Note: the PDK is modified. The flow below ran on ASAP7 with modified .lib files, in which the cells' delays, pin capacitances and power were randomly rescaled. The results are therefore not those of the original ASAP7. The other PDK files (.lef, .gds, wire RC) are unchanged.

`src/rtl/slc_arb.sv`:
```
// slc_arb: arbitrates RXREQ and RXRSP POSQ heads into a one-entry output slot
// that feeds the SLC/SF pipeline. Responses win over requests. Requests are
// blocked while the POCQ is full.
// Optional feature macro: SLC_ARB_STARVE_EN. When it is defined, a starvation
// counter forces a request grant after STARVE_LIMIT consecutive response
// grants that happen while a request was eligible.

package slc_arb_pkg;
    typedef struct packed {
        logic [7:0]  txnid;
        logic [5:0]  opcode;
        logic [31:0] addr;
    } reqflit_t;

    typedef struct packed {
        logic [7:0] txnid;
        logic [3:0] opcode;
        logic [7:0] dbid;
    } rspflit_t;
endpackage

module slc_arb
    import slc_arb_pkg::*;
#(
    parameter int STARVE_LIMIT = 4
) (
    input  logic     clock,
    input  logic     reset,
    input  logic     req_valid,
    output logic     req_ready,
    input  reqflit_t req_flit,
    input  logic     rsp_valid,
    output logic     rsp_ready,
    input  rspflit_t rsp_flit,
    input  logic     pocq_full,
    output logic     slc_valid,
    input  logic     slc_ready,
    output logic     slc_is_rsp,
    output reqflit_t slc_req_flit,
    output rspflit_t slc_rsp_flit
);

    typedef enum logic [1:0] {
        EMPTY    = 2'd0,
        FULL_REQ = 2'd1,
        FULL_RSP = 2'd2
    } state_e;

    state_e   state_q, state_d;
    logic     slc_valid_q, slc_valid_d;
    logic     slc_is_rsp_q, slc_is_rsp_d;
    reqflit_t req_flit_q, req_flit_d;
    rspflit_t rsp_flit_q, rsp_flit_d;

    logic slot_free;
    logic req_eligible;
    logic starve_force;
    logic grant_rsp;
    logic grant_req;

`ifdef SLC_ARB_STARVE_EN
    logic [3:0] starve_cnt_q, starve_cnt_d;

    // Force a request once responses have won STARVE_LIMIT times in a row.
    assign starve_force = (starve_cnt_q >= 4'(STARVE_LIMIT));

    // Count response wins while a request is eligible. Clear when a request is
    // granted or no request is eligible. Saturate at 15.
    always_comb begin
        starve_cnt_d = starve_cnt_q;
        if (grant_req || !req_eligible) begin
            starve_cnt_d = 4'd0;
        end else if (grant_rsp && (starve_cnt_q != 4'd15)) begin
            starve_cnt_d = starve_cnt_q + 4'd1;
        end
    end

    // Starvation counter register.
    always_ff @(posedge clock) begin
        if (!reset) begin
            starve_cnt_q <= 4'd0;
        end else begin
            starve_cnt_q <= starve_cnt_d;
        end
    end
`else
    // There is no counter. Only an illegal limit below 1 could force a request,
    // so with a legal limit responses always win.
    assign starve_force = (STARVE_LIMIT < 1);
`endif

    assign slot_free    = (state_q == EMPTY) | slc_ready;
    assign req_eligible = req_valid & ~pocq_full;

    // Both grants are gated by reset. A flit is never accepted while reset is held.
    assign grant_rsp = reset & slot_free & rsp_valid & ~(starve_force & req_eligible);
    assign grant_req = reset & slot_free & req_eligible & ~grant_rsp;

    assign req_ready = grant_req;
    assign rsp_ready = grant_rsp;

    // Next slot state and payload capture. A payload is loaded only on its grant.
    always_comb begin
        state_d      = state_q;
        slc_valid_d  = slc_valid_q;
        slc_is_rsp_d = slc_is_rsp_q;
        req_flit_d   = req_flit_q;
        rsp_flit_d   = rsp_flit_q;
        if (grant_rsp) begin
            state_d      = FULL_RSP;
            slc_valid_d  = 1'b1;
            slc_is_rsp_d = 1'b1;
            rsp_flit_d   = rsp_flit;
        end else if (grant_req) begin
            state_d      = FULL_REQ;
            slc_valid_d  = 1'b1;
            slc_is_rsp_d = 1'b0;
            req_flit_d   = req_flit;
        end else if (slc_ready) begin
            state_d      = EMPTY;
            slc_valid_d  = 1'b0;
            slc_is_rsp_d = 1'b0;
        end
    end

    // Slot FSM with registered outputs. Reset discards any held flit.
    always_ff @(posedge clock) begin
        if (!reset) begin
            state_q      <= EMPTY;
            slc_valid_q  <= 1'b0;
            slc_is_rsp_q <= 1'b0;
            req_flit_q   <= '0;
            rsp_flit_q   <= '0;
        end else begin
            state_q      <= state_d;
            slc_valid_q  <= slc_valid_d;
            slc_is_rsp_q <= slc_is_rsp_d;
            req_flit_q   <= req_flit_d;
            rsp_flit_q   <= rsp_flit_d;
        end
    end

    assign slc_valid    = slc_valid_q;
    assign slc_is_rsp   = slc_is_rsp_q;
    assign slc_req_flit = req_flit_q;
    assign slc_rsp_flit = rsp_flit_q;

endmodule

```
`config.mk`:
```
export PLATFORM = asap7
export DESIGN_NAME = slc_arb
export DESIGN_NICKNAME = d
export VERILOG_FILES = /design/src/rtl/slc_arb.sv
export SDC_FILE = /design/constraint.sdc
export NUM_CORES = 1
export LEC_CHECK = 0
export ABC_AREA = 1
export BUFFER_PORTS_ARGS = -buffer_cell BUFx4_ASAP7_75t_R
export CORE_AREA = 1 1 8.6 14.4
export CORNER = TC
export DETAILED_ROUTE_END_ITERATION = 10
export DIE_AREA = 0 0 9.6 15.4
export PLACE_DENSITY = 0.87
export SETUP_SLACK_MARGIN = 50.0
export SKIP_LAST_GASP = 1
export SYNTH_ARGS = -nofsm -noshare
export SYNTH_HDL_FRONTEND = slang
export SYNTH_SLANG_ARGS = --single-unit
export TC_NLDM_LIB_FILES = /design/modified/asap7sc7p5t_AO_RVT_TT_nldm_211120.lib /design/modified/asap7sc7p5t_INVBUF_RVT_TT_nldm_220122.lib /design/modified/asap7sc7p5t_OA_RVT_TT_nldm_211120.lib /design/modified/asap7sc7p5t_SIMPLE_RVT_TT_nldm_211120.lib /design/modified/asap7sc7p5t_SEQ_RVT_TT_nldm_220123.lib
```
`constraint.sdc`:
```
# times in ps, capacitances in fF
create_clock -name clock -period 350 [get_ports clock]
set_input_delay 35 -clock clock [delete_from_list [all_inputs] [get_ports clock]]
set_output_delay 35 -clock clock [all_outputs]
set_load 5 [all_outputs]
```
`asap7_excerpts/config.mk`:
```
# Some lines of asap7/config.mk
# The design's config.mk overrides what is set with ?=.
export DONT_USE_CELLS          = *x1p*_ASAP7* *xp*_ASAP7*
export DONT_USE_CELLS          += SDF* ICG*
export IO_PLACER_H             ?= M4
export IO_PLACER_V             ?= M5
export MIN_ROUTING_LAYER       ?= M2
export MIN_CLK_ROUTING_LAYER   ?= M4
export MAX_ROUTING_LAYER       ?= M7
```
`asap7_excerpts/tech.lef`:
```
# Some lines of asap7/lef/asap7_tech_1x_201209.lef
LAYER M2
  TYPE ROUTING ;
  DIRECTION HORIZONTAL ;
  WIDTH 0.018 ;
  PITCH 0.045 0.036 ;
END M2
LAYER M3
  TYPE ROUTING ;
  DIRECTION VERTICAL ;
  PITCH 0.036 ;
  WIDTH 0.018 ;
END M3
LAYER M4
  TYPE ROUTING ;
  DIRECTION HORIZONTAL ;
  PITCH 0.048 ;
  WIDTH 0.024 ;
END M4
LAYER M5
  TYPE ROUTING ;
  DIRECTION VERTICAL ;
  PITCH 0.048 ;
  WIDTH 0.024 ;
END M5
LAYER M6
  TYPE ROUTING ;
  DIRECTION HORIZONTAL ;
  PITCH 0.064 ;
  WIDTH 0.032 ;
END M6
LAYER M7
  TYPE ROUTING ;
  DIRECTION VERTICAL ;
  PITCH 0.064 ;
  WIDTH 0.032 ;
  TYPE ROUTING ;
  DIRECTION VERTICAL ;
END M7
# Some lines of asap7/lef/asap7sc7p5t_28_R_1x_220121a.lef
SITE asap7sc7p5t
  CLASS CORE ;
  SIZE 0.054 BY 0.270 ;
END asap7sc7p5t
```
`asap7_excerpts/setRC.tcl`:
```
# Some lines of asap7/setRC.tcl
# kohm/um and fF/um, for estimates until the routed wires are extracted.
set_layer_rc -layer M2 -resistance 4.62311E-02 -capacitance 1.84542E-01
set_layer_rc -layer M3 -resistance 3.63251E-02 -capacitance 1.53955E-01
set_layer_rc -layer M4 -resistance 2.03083E-02 -capacitance 1.89434E-01
set_layer_rc -layer M5 -resistance 1.93005E-02 -capacitance 1.71593E-01
set_layer_rc -layer M6 -resistance 1.18619E-02 -capacitance 1.76146E-01
set_layer_rc -layer M7 -resistance 1.25311E-02 -capacitance 1.47030E-01
set_wire_rc -signal -resistance 3.23151E-02 -capacitance 1.73323E-01
set_wire_rc -clock -resistance 5.13971E-02 -capacitance 1.44549E-01
```
`asap7_excerpts/modified/cells.lib`:
```
/* Modified .lib (not the original ASAP7 values) */
/* Excerpt of the modified library that the flow read. Cells: for some kinds of gate, the type with
   the most total area after synthesis (run 1). Some cells of the worst setup path after synthesis
   (run 1) are included. Some of that path's arcs have their delay table, with only the index points
   near the path's slews and loads. Further tables are examples, with their first few index points
   only. Units and nominal conditions, the same in each file, are given once. Other cells,
   attributes and tables are omitted. */
/* /design/modified/asap7sc7p5t_AO_RVT_TT_nldm_211120.lib (modified) */
library (asap7sc7p5t_AO_RVT_TT_nldm_211120) {
  delay_model : table_lookup;
  capacitive_load_unit (1,ff);
  leakage_power_unit : "1pW";
  time_unit : "1ps";
  voltage_unit : "1V";
  input_threshold_pct_fall : 50;
  input_threshold_pct_rise : 50;
  nom_voltage : 0.7;
  output_threshold_pct_fall : 50;
  output_threshold_pct_rise : 50;
  slew_lower_threshold_pct_fall : 10;
  slew_lower_threshold_pct_rise : 10;
  slew_upper_threshold_pct_fall : 90;
  slew_upper_threshold_pct_rise : 90;
  lu_table_template (delay_template_7x7_x1) {
    variable_1 : input_net_transition;
    variable_2 : total_output_net_capacitance;
  }
  cell (AOI21x1_ASAP7_75t_R) {
    area : 0.11664;
    leakage_power () {
      value : 86.3321;
    }
    pin (Y) {
      direction : output;
      function : "(!A1 * !B) + (!A2 * !B)";
      timing () {
        related_pin : "A1";
        timing_sense : negative_unate;
        timing_type : combinational;
        cell_rise (delay_template_7x7_x1) {
          index_1 ("5, 10, 20");
          index_2 ("0.36, 0.72, 1.44");
          values ( \
            "10.6089, 12.593, 16.4052", \
            "12.2283, 14.1935, 18.0285", \
            "14.6445, 17.0102, 21.272" \
          );
        }
      }
    }
    pin (A1) {
      direction : input;
      capacitance : 1.06802;
    }
    pin (A2) {
      direction : input;
      capacitance : 0.924757;
    }
    pin (B) {
      direction : input;
      capacitance : 1.089;
    }
  }
}
/* /design/modified/asap7sc7p5t_INVBUF_RVT_TT_nldm_220122.lib (modified) */
library (asap7sc7p5t_INVBUF_RVT_TT_nldm_211120) {
  lu_table_template (delay_template_7x7_x1) {
    variable_1 : input_net_transition;
    variable_2 : total_output_net_capacitance;
  }
  cell (BUFx6f_ASAP7_75t_R) {
    area : 0.1458;
    leakage_power () {
      value : 527.961;
    }
    pin (Y) {
      direction : output;
      function : "A";
      timing () {
        related_pin : "A";
        timing_sense : positive_unate;
        timing_type : combinational;
        cell_rise (delay_template_7x7_x1) {
          index_1 ("10, 20, 40");
          index_2 ("2.88, 5.76, 11.52, 23.04");
          values ( \
            "27.7496, 31.8335, 39.0305, 52.4603", \
            "33.3361, 37.4034, 44.5705, 57.9883", \
            "41.7604, 45.9523, 53.1982, 66.683" \
          );
        }
      }
    }
    pin (A) {
      direction : input;
      capacitance : 1.02244;
    }
  }
  cell (INVx1_ASAP7_75t_R) {
    area : 0.04374;
    leakage_power () {
      value : 50.1356;
    }
    pin (Y) {
      direction : output;
      function : "!A";
      timing () {
        related_pin : "A";
        timing_sense : negative_unate;
        timing_type : combinational;
        cell_fall (delay_template_7x7_x1) {
          index_1 ("10, 20, 40");
          index_2 ("2.88, 5.76");
          values ( \
            "19.8813, 32.3599", \
            "24.6583, 37.114", \
            "32.9415, 46.9657" \
          );
        }
      }
    }
    pin (A) {
      direction : input;
      capacitance : 0.495942;
    }
  }
}
/* /design/modified/asap7sc7p5t_OA_RVT_TT_nldm_211120.lib (modified) */
library (asap7sc7p5t_OA_RVT_TT_nldm_211120) {
  lu_table_template (delay_template_7x7_x1) {
    variable_1 : input_net_transition;
    variable_2 : total_output_net_capacitance;
  }
  power_lut_template (power_template_7x7_x1) {
    variable_1 : input_transition_time;
    variable_2 : total_output_net_capacitance;
  }
  cell (OAI21x1_ASAP7_75t_R) {
    area : 0.11664;
    leakage_power () {
      value : 131.68;
    }
    pin (Y) {
      direction : output;
      function : "(!A1 * !A2) + (!B)";
      timing () {
        related_pin : "A1";
        timing_sense : negative_unate;
        timing_type : combinational;
        cell_rise (delay_template_7x7_x1) {
          index_1 ("20, 40");
          index_2 ("1.44, 2.88");
          values ( \
            "19.6451, 25.8704", \
            "25.6036, 33.0183" \
          );
        }
      }
      internal_power () {
        related_pin : "B";
        when : "(!A1 * A2)";
        rise_power (power_template_7x7_x1) {
          index_1 ("5, 10");
          index_2 ("0.72, 1.44, 2.88");
          values ( \
            "0.41482, 0.419275, 0.426434", \
            "0.402737, 0.410806, 0.413739" \
          );
        }
      }
    }
    pin (A1) {
      direction : input;
      capacitance : 0.845424;
    }
    pin (A2) {
      direction : input;
      capacitance : 0.723898;
    }
    pin (B) {
      direction : input;
      capacitance : 0.950524;
    }
  }
}
/* /design/modified/asap7sc7p5t_SIMPLE_RVT_TT_nldm_211120.lib (modified) */
library (asap7sc7p5t_SIMPLE_RVT_TT_nldm_211120) {
  lu_table_template (delay_template_7x7_x1) {
    variable_1 : input_net_transition;
    variable_2 : total_output_net_capacitance;
  }
  power_lut_template (power_template_7x7_x1) {
    variable_1 : input_transition_time;
    variable_2 : total_output_net_capacitance;
  }
  cell (NAND2x2_ASAP7_75t_R) {
    area : 0.1458;
    leakage_power () {
      value : 156.925;
    }
    pin (Y) {
      direction : output;
      function : "(!A) + (!B)";
      timing () {
        related_pin : "B";
        timing_sense : negative_unate;
        timing_type : combinational;
        cell_rise (delay_template_7x7_x1) {
          index_1 ("10, 20, 40");
          index_2 ("1.44, 2.88, 5.76");
          values ( \
            "13.3835, 17.3494, 24.9891", \
            "17.486, 21.9951, 29.6418", \
            "23.3809, 29.4403, 39.1067" \
          );
        }
      }
    }
    pin (A) {
      direction : input;
      capacitance : 1.92205;
    }
    pin (B) {
      direction : input;
      capacitance : 2.03952;
    }
  }
  cell (NOR2x1_ASAP7_75t_R) {
    area : 0.08748;
    leakage_power () {
      value : 71.3946;
    }
    pin (Y) {
      direction : output;
      function : "(!A * !B)";
      internal_power () {
        related_pin : "B";
        rise_power (power_template_7x7_x1) {
          index_1 ("5, 10");
          index_2 ("0.72, 1.44, 2.88");
          values ( \
            "0.262293, 0.267434, 0.271127", \
            "0.253977, 0.261887, 0.264081" \
          );
        }
      }
    }
    pin (A) {
      direction : input;
      capacitance : 0.700952;
    }
    pin (B) {
      direction : input;
      capacitance : 0.712026;
    }
  }
  cell (NOR2x2_ASAP7_75t_R) {
    area : 0.1458;
    pin (Y) {
      direction : output;
      function : "(!A * !B)";
      timing () {
        related_pin : "B";
        timing_sense : negative_unate;
        timing_type : combinational;
        cell_fall (delay_template_7x7_x1) {
          index_1 ("20, 40");
          index_2 ("1.44, 2.88, 5.76");
          values ( \
            "15.8171, 20.0263, 26.8222", \
            "20.6603, 26.4536, 35.2994" \
          );
        }
      }
    }
    pin (A) {
      direction : input;
      capacitance : 1.35155;
    }
    pin (B) {
      direction : input;
      capacitance : 1.43558;
    }
  }
}
/* /design/modified/asap7sc7p5t_SEQ_RVT_TT_nldm_220123.lib (modified) */
library (asap7sc7p5t_SEQ_RVT_TT_nldm_220123) {
  lu_table_template (delay_template_7x7) {
    variable_1 : input_net_transition;
    variable_2 : total_output_net_capacitance;
  }
  power_lut_template (passive_power_template_7x1) {
    variable_1 : input_transition_time;
  }
  cell (DFFHQNx1_ASAP7_75t_R) {
    area : 0.2916;
    leakage_power () {
      value : 234.332;
    }
    pin (QN) {
      direction : output;
      function : "IQN";
      timing () {
        related_pin : "CLK";
        timing_sense : non_unate;
        timing_type : rising_edge;
        cell_fall (delay_template_7x7) {
          index_1 ("5, 10");
          index_2 ("1.44, 2.88");
          values ( \
            "54.6794, 63.6605", \
            "56.5558, 65.5377" \
          );
        }
      }
    }
    pin (CLK) {
      direction : input;
      capacitance : 0.403526;
      internal_power () {
        when : "(!D * !QN)";
        fall_power (passive_power_template_7x1) {
          index_1 ("5, 10, 20");
          values ( \
            "0.568099, 0.564701, 0.558861" \
          );
        }
      }
    }
    pin (D) {
      direction : input;
      capacitance : 0.474999;
    }
    ff (IQN,IQNN) {
      clocked_on : "CLK";
      next_state : "!D";
    }
  }
}
```
The following results are with the modified .lib, not the original.
Word-level counts from Yosys, hierarchy flattened
Index checks and enable logic that the tools add are counted.
Storage, ports and cells
  register bits after elaboration: 70
  input bits: 72
  output and inout port bits: 70
  logic and storage cells: 32
Cells by class
  multiplexer cells: 8
  bitwise gates (word level): 9
  reduce and logical (&&, ||, !) cells: 5
Operator list (number)
  $mux W2: 3
  $and A1 B1 Y1: 5
  $mux W1: 5
  $not A1 Y1: 3
  $reduce_bool A3 Y1: 1
  $logic_not A2 Y1: 1
  $reduce_and A2 Y1: 1
  $reduce_bool A2 Y1: 1
  $reduce_or A2 Y1: 1
  $or A1 B1 Y1: 1

Depth between registers and ports, before layout
Gate-level depths: netlist (run 1).
  depth after elaboration: 8
  gate-level depth with buffers: 8
  mapped depth without buffers: 5

Worst setup path before layout (run 1)
No wires, ideal clock.
  path kind: register to output
  start point: register state_q[1]
  end point: output req_ready
  arrival time: 258.6 ps
  data required time: 315.0 ps
  slack: 56.4 ps
  cell stages (with the launch flop): 7
  buffers on the path: 2
  cell sequence: DFFHQNx1 > OAI21x1 > NOR2x2 > NAND2x2 > BUFx6f > BUFx6f > INVx1
Between the ends
  word-level cells in the longest chain between the ends: 6
  elaborated cells between the ends (all ways): 7
  classes of those cells: bitwise: 6; reduce/logical: 1
Ends and longest elaborated chain
  start: declaration: RTL line 49  | state_e state_q, state_d;
  start signal: assignment: RTL line 135  | state_q <= state_d;
  $logic_not A2 Y1 *: RTL line 92  | assign slot_free = (state_q == EMPTY) | slc_ready;
  $or A1 B1 Y1 *: RTL line 92
  $and A1 B1 Y1 *: RTL line 96, 97
  $and A1 B1 Y1: RTL line 96  | assign grant_rsp = reset & slot_free & rsp_valid & ~(starve_force & req_eligible);
  $not A1 Y1 (no source line)
  $and A1 B1 Y1 *: RTL line 97  | assign grant_req = reset & slot_free & req_eligible & ~grant_rsp;
  end: declaration: RTL line 30  | output logic req_ready,
Mark *: on every way between the ends. The rest lies on a longest branch, timed or not.

Final worst setup path (run 1)
  start point: register state_q[0]
  end point: output req_ready
Same word-level chain as after synthesis.

Use of the excerpt's cells after synthesis (run 1)
Cells by type
  DFFHQNx1: number 69, area 20.120 um^2
  OAI21x1: number 69, area 8.048 um^2
  NOR2x1: number 81, area 7.086 um^2
  AOI21x1: number 48, area 5.599 um^2
  INVx1: number 76, area 3.324 um^2
  NOR2x2: number 9, area 1.312 um^2
  BUFx6f: number 7, area 1.021 um^2
  NAND2x2: number 1, area 0.146 um^2
  other types (5): number 22, area 2.100 um^2
  all cells: number 382, area 48.756 um^2

Cell delays on the worst setup path before layout (run 1)
No wires, ideal clock.
Launch
  path kind: register to output
  launch clock arrival: 0.0 ps
Arcs
  DFFHQNx1: timing arc CLK->QN, edges rise->fall, slew at the input 0.0 ps, output load 2.03 fF, cell delay 56.5 ps, output arrival 56.5 ps
  OAI21x1: timing arc A1->Y, edges fall->rise, slew at the input 31.4 ps, output load 2.36 fF, cell delay 27.4 ps, output arrival 83.9 ps
  NOR2x2: timing arc B->Y, edges rise->fall, slew at the input 34.9 ps, output load 3.52 fF, cell delay 26.7 ps, output arrival 110.6 ps
  NAND2x2: timing arc B->Y, edges fall->rise, slew at the input 31.5 ps, output load 1.93 fF, cell delay 22.7 ps, output arrival 133.3 ps
  BUFx6f: timing arc A->Y, edges rise->rise, slew at the input 29.5 ps, output load 8.80 fF, cell delay 45.3 ps, output arrival 178.6 ps
  BUFx6f: timing arc A->Y, edges rise->rise, slew at the input 29.8 ps, output load 7.21 fF, cell delay 43.4 ps, output arrival 222.0 ps
  INVx1: timing arc A->Y, edges rise->fall, slew at the input 26.0 ps, output load 5.00 fF, cell delay 36.6 ps, output arrival 258.6 ps
End of the path
  arrival time: 258.6 ps
  data required time: 315.0 ps
  slack: 56.4 ps

The following results are with the modified .lib, not the original.
==> flow_metrics.tcl, run 1 <==
set metrics [dict create \
    power_w 0.0006131 \
    drive_gt1_share_pct 47.71 \
    numCtsBuffers 9 \
    drcViolationCount 0 \
    hold_start "rsp_flit[1]" \
    ys_seq_area_share_pct 41.27 \
    wl_m2_um 389 \
    fill_cells 427 \
    synthTopCellsByArea "DFFHQNx1, OAI21x1, NOR2x1, AOI21x1, INVx1" \
    finalWorstSetupSlack_ps 21.59 \
    ioPinCount 142 \
    holdWs_ps 5.767 \
    end_kind "output pin" \
    initial_utilization_pct 48.75 \
    hold_depth 4 \
    die_w_um 9.600 \
    htreeDepth 3 \
    pre_cts_ws_ps 46.10 \
    area_delta_synth_final_pct 57.65 \
    drt_pass1_iterations 3 \
    placed_area_um2 64.43 \
    wl_m3_um 652 \
    ys_seq_elements 69 \
    post-route-period-util_pct 93.83 \
    routed_wl_mm 1.245 \
    die-area_um2 147.8 \
    reg2reg_depth 7 \
    clock-sinks 69 \
    rsz0062_at_grt "yes" \
    n_antenna_cell 0 \
    avgSynthCellArea_um2 0.1276 \
    finalHoldViolCount 0 \
    cts_buffer_depth 2 \
    synthCells 382 \
    track_usage_pct 10.33 \
    timing.fmax_mhz 3045 \
    design_area_um2 76.87 \
    fin_nets 721 \
    portBuffers 141 \
    ir_drop_mv 2.475 \
    die_h_um 15.40 \
    grt_max_degree 69 \
    r2r_end "slc_req_flit[8]" \
    cap_violations 0 \
    start_kind "flop" \
    num_vias 4205 \
    core-area_um2 100.0 \
    synth_top_area_share_pct 41.27 \
    period_minus_slack_ps 328.4 \
    final_cell_mix "BUFx4, BUFx2, NOR2x1" \
    grt_pass1_vias 4251 \
    finalSetupViolations 0 \
    cp.required_ps 315 \
    hpwl_um 804.1 \
    grt_pass1_wl_mm 1.930 \
    ant_nets 0 \
    wl_per_cell_um 1.656 \
    relSlewSlack_pct 19.32 \
    skew_ps 5.797 \
    tritoncts "done" \
    grt_overflow 0 \
    r2r_start "state_q[0]" \
    drtIter0Drc 59 \
    syn-num-nets 454 \
    final_common_cell "BUFx4" \
    drv_slew 0 \
    worstPathMaxFanout 3 \
    hold_end "slc_rsp_flit[1]" \
    routabilityCongestion 0.5501 \
    cp_data_arrival_time_ps 293 \
    synth_area_leader_cell "DFFHQNx1" \
    yosysWarnings 1 \
    clk_latency_ps 107 \
    postLayoutCoreUtil_pct 76.85 \
    power.density_mw_per_mm2 7977 \
    routed-wl-m4_um 103 \
    leakagePower_nw 82.62 \
    critPathKind "flop to output pin" \
    min_path_type "input port to flop" \
    reg2reg_slack_ps 47 \
    status "finished, final reports clean" \
    vias_per_cell 5.592 \
    tightest_slew_ps 258.2 \
    syn_area_um2 48.76 \
    root_buffer "BUFx4" \
    clk_pin_slew_worst_paths_ps 34 \
    ys_types 13 \
    rows 49 \
]
## cells in the mapped netlist
master    instances
AOI21x1          48
BUFx2            12
NOR3x1            2
DFFHQNx1         69
BUFx6f            7
BUFx3             6
NOR2x2            9
NOR2x1           81
INVx1            76
NAND2x2           1
BUFx12f           1
BUFx5             1
OAI21x1          69
## per-layer routing
layer	share of wire, %	global-route usage (%)	up-vias
M5	7.9	6.167	2
M6	0	0	2
M4	8.3	3.548	90
M7	0	0	-
M1	-	-	1699
M2	31	18.46	2185
M3	52	22.04	227
## how the worst max path moves through the flow
stage	from	slack [ps]	endpoint	cells past startpoint
global route	state_q[0]	-0.1	req_ready	5
finish	state_q[0]	22	req_ready	5
detailed placement	rsp_valid	46	slc_req_flit[25]	5
CTS	state_q[0]	14	req_ready	5
floorplan	state_q[1]	56	req_ready	6
global placement	rsp_valid	48	slc_req_flit[24]	5
## critical path: stages (launching register included)
cell and delay [ps]:
DFFHQNx1 66, NOR2x2 25, NOR2x2 24, NAND2x2 20
INVx2 14, BUFx6f 36
## cells by family (layout without fill, tap and decap cells)
| kind of cell | count (synthesis) | count (layout) | synth area share [%] |
|---|---|---|---|
| AOI/OAI and AO/OA | 117 | 117 | 27.99 |
| buffers and inverters | 103 | 375 | 12.56 |
| and+or+nand+nor | 93 | 93 | 18.18 |
| DFF | 69 | 69 | 41.27 |
## cell type report
| cell class | count | area [um2] | area share [%] |
|---|---|---|---|
| clock inverter | 1 | 0.07290 | 0.09484 |
| tap | 98 | 2.858 | 3.718 |
| clock buffer | 15 | 1.881 | 2.447 |
| timing repair buffer | 283 | 26.01 | 33.84 |
| sequential | 69 | 20.12 | 26.18 |
| inverter | 76 | 3.353 | 4.363 |
| multi-input combinational | 210 | 22.57 | 29.36 |
## flip-flops by register name (all words and copies together) (netlist names)
| name | cells |
|---|---|
| slc_req_flit | 46 |
| slc_rsp_flit | 20 |
| state_q | 2 |
| slc_valid | 1 |
## report_power, final
part	switching, W	internal, W	leakage, nW
Clock	0.0000729	0.000125	3.18
Sequential	0.00000272	0.000243	15.6
Combinational	0.0000729	0.0000960	63.8
Total	0.000149	0.000465	82.6
## stage by stage
step	cells	TNS, ps
floorplan	382	0
global placement	604	0
detailed placement	604	0
CTS	727	0
global route	752	-0.1009
finish	752	0
## what timing repair did
action / 4_1_cts / 5_1_grt
hold endpoints to repair: 69 / 23
pin swaps: 4 / 3
hold buffers: 104 / 23
gates resized for setup: 6 / 13
setup buffers: 3 / 1
endpoints found under the setup margin: 2 / 53
gates cloned: 0 / 1
Power figures use the tool's default switching activity.
==> run 2: changes to the inputs <==
--- a/config.mk
+++ b/config.mk
@@ -7,6 +7,7 @@
 export LEC_CHECK = 0
 export ABC_AREA = 1
 export BUFFER_PORTS_ARGS = -buffer_cell BUFx4_ASAP7_75t_R
+export CAP_MARGIN = 25
 export CORE_AREA = 1 1 8.6 14.4
 export CORNER = TC
 export DETAILED_ROUTE_END_ITERATION = 10
==> constraint.sdc (replaced) <==
# times in ps, capacitances in fF
create_clock -name clock -period 325 [get_ports clock]
set_input_delay 32.5 -clock clock [delete_from_list [all_inputs] [get_ports clock]]
set_output_delay 32.5 -clock clock [all_outputs]
set_load 5 [all_outputs]
The following results are with the modified .lib, not the original.
==> flow_metrics.tcl, run 2 (same netlist as run 1, synthesis figures left out) <==
set metrics [dict create \
    finalWorstSetupSlack_ps -10.16 \
    status "complete, but fails checks" \
    power_w 0.0006852 \
    largest_register_ffs 46 \
    num_vias 4465 \
    n_antenna_cell 0 \
    drtIter0Drc 36 \
    wl_per_cell_um 1.878 \
    drv_slew 0 \
    timing.fmax_mhz 2984 \
    cp.required_ps 293 \
    multiInputGateArea_um2 22.51 \
    pwr-share-clk_pct 31.0 \
    htreeDepth 3 \
    clk_pin_slew_worst_paths_ps 34 \
    dp.cells 610 \
    post-route-period-util_pct 103.1 \
    routabilityCongestion 0.5404 \
    die_h_um 15.40 \
    finalHoldViolCount 0 \
    die_w_um 9.600 \
    grt_overflow 0 \
    area_delta_synth_final_pct 70.18 \
    postLayoutCoreUtil_pct 82.96 \
    violations "setup timing" \
    ioPinCount 142 \
    drive_gt1_share_pct 56.52 \
    end_kind "output pin" \
    ir_drop_mv 3.389 \
    critPathKind "flop to output pin" \
    fin_nets 734 \
    die-area_um2 147.8 \
    period_minus_slack_ps 335.2 \
    regArea_um2 20.12 \
    p_sw_share_pct 24.65 \
    clock-sinks 69 \
    vias_per_cell 5.837 \
    worstPathMaxFanout 3 \
    power.density_mw_per_mm2 8258 \
    grt_pass1_vias 4363 \
    grt_pass1_wl_mm 2.091 \
    initial_utilization_pct 48.75 \
    fill_cells 368 \
    tightest_slew_ps 229.9 \
    grt_max_degree 69 \
    portBuffers 141 \
    seqPwrFrac_pct 38.9 \
    holdWs_ps 3.710 \
    drt_pass1_iterations 2 \
    relSlewSlack_pct 28.16 \
    rsz0062_at_grt "yes" \
    stdcell_count 765 \
    track_usage_pct 11.28 \
    cts_buffer_depth 2 \
    final_cell_mix "BUFx2, NOR2x1, BUFx4" \
    tritoncts "done" \
    min_path_type "input port to flop" \
    drcViolationCount 0 \
    hpwl_um 847.2 \
    root_buffer "BUFx4" \
    finalSetupViolations 2 \
    combPwrFrac_pct 30.1 \
    rows 49 \
    start_kind "flop" \
    final_common_cell "BUFx2" \
    p_int_w 0.0005162 \
    cp_data_arrival_time_ps 303 \
    p_sw_w 0.0001689 \
    leakagePower_nw 104.5 \
    cap_violations 0 \
    skew_ps 5.860 \
    routed_wl_mm 1.437 \
    clk_latency_ps 106 \
    ant_nets 0 \
    core-area_um2 100.0 \
    numCtsBuffers 9 \
]
==> run 2: cell types whose count changed in the layout (fill, tap and decap cells not counted), moves of 2 or more <==
cell,delta
BUFx10,-2
BUFx12f,+4
BUFx4,-63
BUFx4f,-4
BUFx6f,+73
INVx1,-53
INVx2,+52
INVx3,+2
==> run 2: final timing paths <==
path | slack (ps) | cells past startpoint | start | end
worst max-delay path | -10 | 5 | state_q[1] | req_ready
worst min-delay path | 4 | 4 | req_flit[44] | slc_req_flit[44]
worst max register to register | 4 | 8 | state_q[1] | slc_req_flit[26]
worst min register to register | 79 | 3 | slc_req_flit[31] | slc_req_flit[31]
==> run 2: layout make-up <==
cell class / count / share of cell area, %
clock inverters: 2 / 0.1757
flip-flops and latches: 69 / 24.25
repair buffers: 296 / 37.87
clock buffers: 14 / 2.144
well taps: 98 / 3.444
inverters: 76 / 4.990
multi-input cells: 210 / 27.13
==> run 2: critical path: stages (launching register included) <==
cell,delay (ps)
DFFHQNx1,70
OAI21x1,27
NOR2x2,24
NAND2x2,21
INVx2,16
BUFx6f,37
==> run 2: power by group through the flow <==
stage / Sequential [W] / Combinational [W] / Clock, W
floorplan: 0.000276 / 0.0000867 / 0
global placement: 0.000276 / 0.000147 / 0
detailed placement: 0.000276 / 0.000148 / 0
CTS: 0.000265 / 0.000186 / 0.000212
global route: 0.000267 / 0.000213 / 0.000220
finish: 0.000266 / 0.000206 / 0.000213
==> run 2: layer usage <==
| layer | vias to the layer above | routed length, um | global-route usage, % |
|---|---|---|---|
| M7 | - | 0 | 0 |
| M6 | 0 | 0 | 0 |
| M5 | 0 | 88 | 5.039 |
| M4 | 102 | 127 | 3.889 |
| M3 | 290 | 815 | 25.95 |
| M2 | 2348 | 405 | 19.32 |
| M1 | 1725 | - | - |
==> run 2: what timing repair did <==
item | 4_1_cts | 5_1_grt
gates resized for setup | 99 | 125
hold endpoints to repair | 69 | 14
cloned | 5 | 2
endpoints found under the setup margin | 117 | 139
pin swaps | 3 | 2
hold buffers | 111 | 14
setup buffers | 4 | 3
==> run 2: metrics by stage <==
stage	setup WS (ps)	setup TNS (ps)	instance area [um2]
4_1_cts	-17.00	-31.47	78.59
5_1_grt	-26.46	-96.30	82.97
2_1_floorplan	53.15	0	48.89
3_5_place_dp	25.32	0	65.20
6_report	-10.16	-19.34	82.97
3_3_place_gp	28.50	0	65.20
==> run 3: changes to the inputs <==
--- a/config.mk
+++ b/config.mk
@@ -8,11 +8,11 @@
 export ABC_AREA = 1
 export BUFFER_PORTS_ARGS = -buffer_cell BUFx4_ASAP7_75t_R
 export CAP_MARGIN = 25
-export CORE_AREA = 1 1 8.6 14.4
+export CORE_AREA = 1 1 10.1 17
 export CORNER = TC
 export DETAILED_ROUTE_END_ITERATION = 10
-export DIE_AREA = 0 0 9.6 15.4
-export PLACE_DENSITY = 0.87
+export DIE_AREA = 0 0 11.1 18
+export PLACE_DENSITY = 0.7
 export SETUP_SLACK_MARGIN = 50.0
 export SKIP_LAST_GASP = 1
 export SYNTH_ARGS = -nofsm -noshare
==> constraint.sdc (replaced) <==
# times in ps, capacitances in fF
create_clock -name clock -period 270 [get_ports clock]
set_input_delay 27 -clock clock [delete_from_list [all_inputs] [get_ports clock]]
set_output_delay 27 -clock clock [all_outputs]
set_load 5 [all_outputs]
The following results are with the modified .lib, not the original.
==> flow_metrics.tcl, run 3 (same netlist as run 1, synthesis figures left out) <==
set metrics [dict create \
    die_w_um 11.10 \
    drv_slew 0 \
    critPathKind "flop to output pin" \
    htreeDepth 3 \
    routabilityCongestion 0.5460 \
    area_delta_synth_final_pct 95.78 \
    ioPinCount 142 \
    numCtsBuffers 9 \
    r2r_end "slc_req_flit[6]" \
    post-route-period-util_pct 121.4 \
    pre_cts_ws_ps -11.73 \
    largest_register_ffs 46 \
    die_h_um 18 \
    reg2reg_depth 8 \
    relSlewSlack_pct 77.65 \
    timing.fmax_mhz 3051 \
    design_area_um2 95.46 \
    rows 58 \
    hold_depth 5 \
    track_usage_pct 8.452 \
    wl_per_cell_um 1.563 \
    worstPathMaxFanout 2 \
    holdWs_ps 6.290 \
    rsz0062_at_grt "yes" \
    status "complete, but fails checks" \
    cp.required_ps 243 \
    drive_gt1_share_pct 65.14 \
    tritoncts "done" \
    placed_area_um2 67.52 \
    portBuffers 141 \
    fin_nets 853 \
    n_antenna_cell 0 \
    min_path_type "input port to flop" \
    ant_nets 0 \
    finalHoldViolCount 0 \
    vias_per_cell 5.193 \
    r2r_start "state_q[0]" \
    drtIter0Drc 25 \
    leakagePower_nw 133.3 \
    grt_overflow 0 \
    cts_buffer_depth 2 \
    final_cell_mix "BUFx2, BUFx3, BUFx6f" \
    fill_cells 613 \
    start_kind "flop" \
    finalSetupViolations 51 \
    ir_drop_mv 4.771 \
    skew_ps 6.249 \
    final_common_cell "BUFx2" \
    multiInputGateArea_um2 22.57 \
    initial_utilization_pct 34.32 \
    finalWorstSetupSlack_ps -57.81 \
    hpwl_um 907.3 \
    clock-sinks 69 \
    postLayoutCoreUtil_pct 67.19 \
    core-area_um2 142.1 \
    power.density_mw_per_mm2 9643 \
    drt_pass1_iterations 3 \
    grt_pass1_vias 4772 \
    hold_end "state_q[1]" \
    cap_violations 0 \
    end_kind "output pin" \
    grt_max_degree 23 \
    power_w 0.0009205 \
    num_vias 4684 \
    clk_pin_slew_worst_paths_ps 35 \
    hold_start "slc_ready" \
    drcViolationCount 0 \
    die-area_um2 199.8 \
    reg2reg_slack_ps -52 \
    routed_wl_mm 1.410 \
    clk_latency_ps 108 \
    regArea_um2 20.12 \
    root_buffer "BUFx4" \
    grt_pass1_wl_mm 2.167 \
    period_minus_slack_ps 327.8 \
    violations "setup timing" \
    tightest_slew_ps 71.53 \
    cp_data_arrival_time_ps 301 \
]
run 3: critical path: stages, from the launching register on:
cell and delay [ps]:
DFFHQNx1 65, OAI21x1 26, NOR2x2 24, NAND2x2 24
INVx2 14, BUFx4f 39
run 3: area by class of cell:
cell class | count | area share, %
Clock buffer | 14 | 2.337
Clock inverter | 2 | 0.1833
Inverter | 76 | 4.567
Multi-Input combinational cell | 210 | 23.64
Sequential cell | 69 | 21.08
Tap cell | 116 | 3.544
Timing Repair Buffer | 415 | 44.65
run 3: where the power goes:
group | switching [W] | leakage, nW | total (W) | internal (W)
Sequential | 0.00000579 | 15.6 | 0.000321 | 0.000315
Combinational | 0.000106 | 114 | 0.000287 | 0.000181
Clock | 0.000101 | 4.18 | 0.000313 | 0.000211
Total | 0.000213 | 133 | 0.000921 | 0.000707
run 3: repair_timing:
action / CTS / global route
gates cloned: 4 / 3
endpoints found under the hold margin: 68 / 0
resized for setup: 235 / 11
setup buffers: 64 / 36
hold buffers: 134 / 0
pin swaps: 3 / 1
setup endpoints to repair: 139 / 139
run 3: layer usage:
metal  track usage, %  wire [um]  vias to the layer above
M7                  0          0                        -
M6                  0          0                        0
M5              3.034         74                        0
M4              2.809         88                       87
M3              20.46        806                      211
M2              14.17        440                     2423
M1                  -          -                     1963
run 3: worst max path at each step:
stage | start | end | slack, ps
final | state_q[1] | req_ready | -58
after global routing | state_q[1] | rsp_ready | -73
after CTS | state_q[1] | req_ready | -61
after detailed placement | slc_ready | slc_req_flit[42] | -12
after global placement | req_valid | slc_req_flit[18] | -4
after floorplan | state_q[1] | slc_req_flit[18] | 4
run 3: metrics by stage:
| step | cells | TNS (ps) |
|---|---|---|
| 2_1_floorplan | 382 | 0 |
| 3_3_place_gp | 645 | -52.84 |
| 3_5_place_dp | 645 | -285.4 |
| 4_1_cts | 863 | -1878 |
| 5_1_grt | 902 | -2901 |
| 6_report | 902 | -2208 |
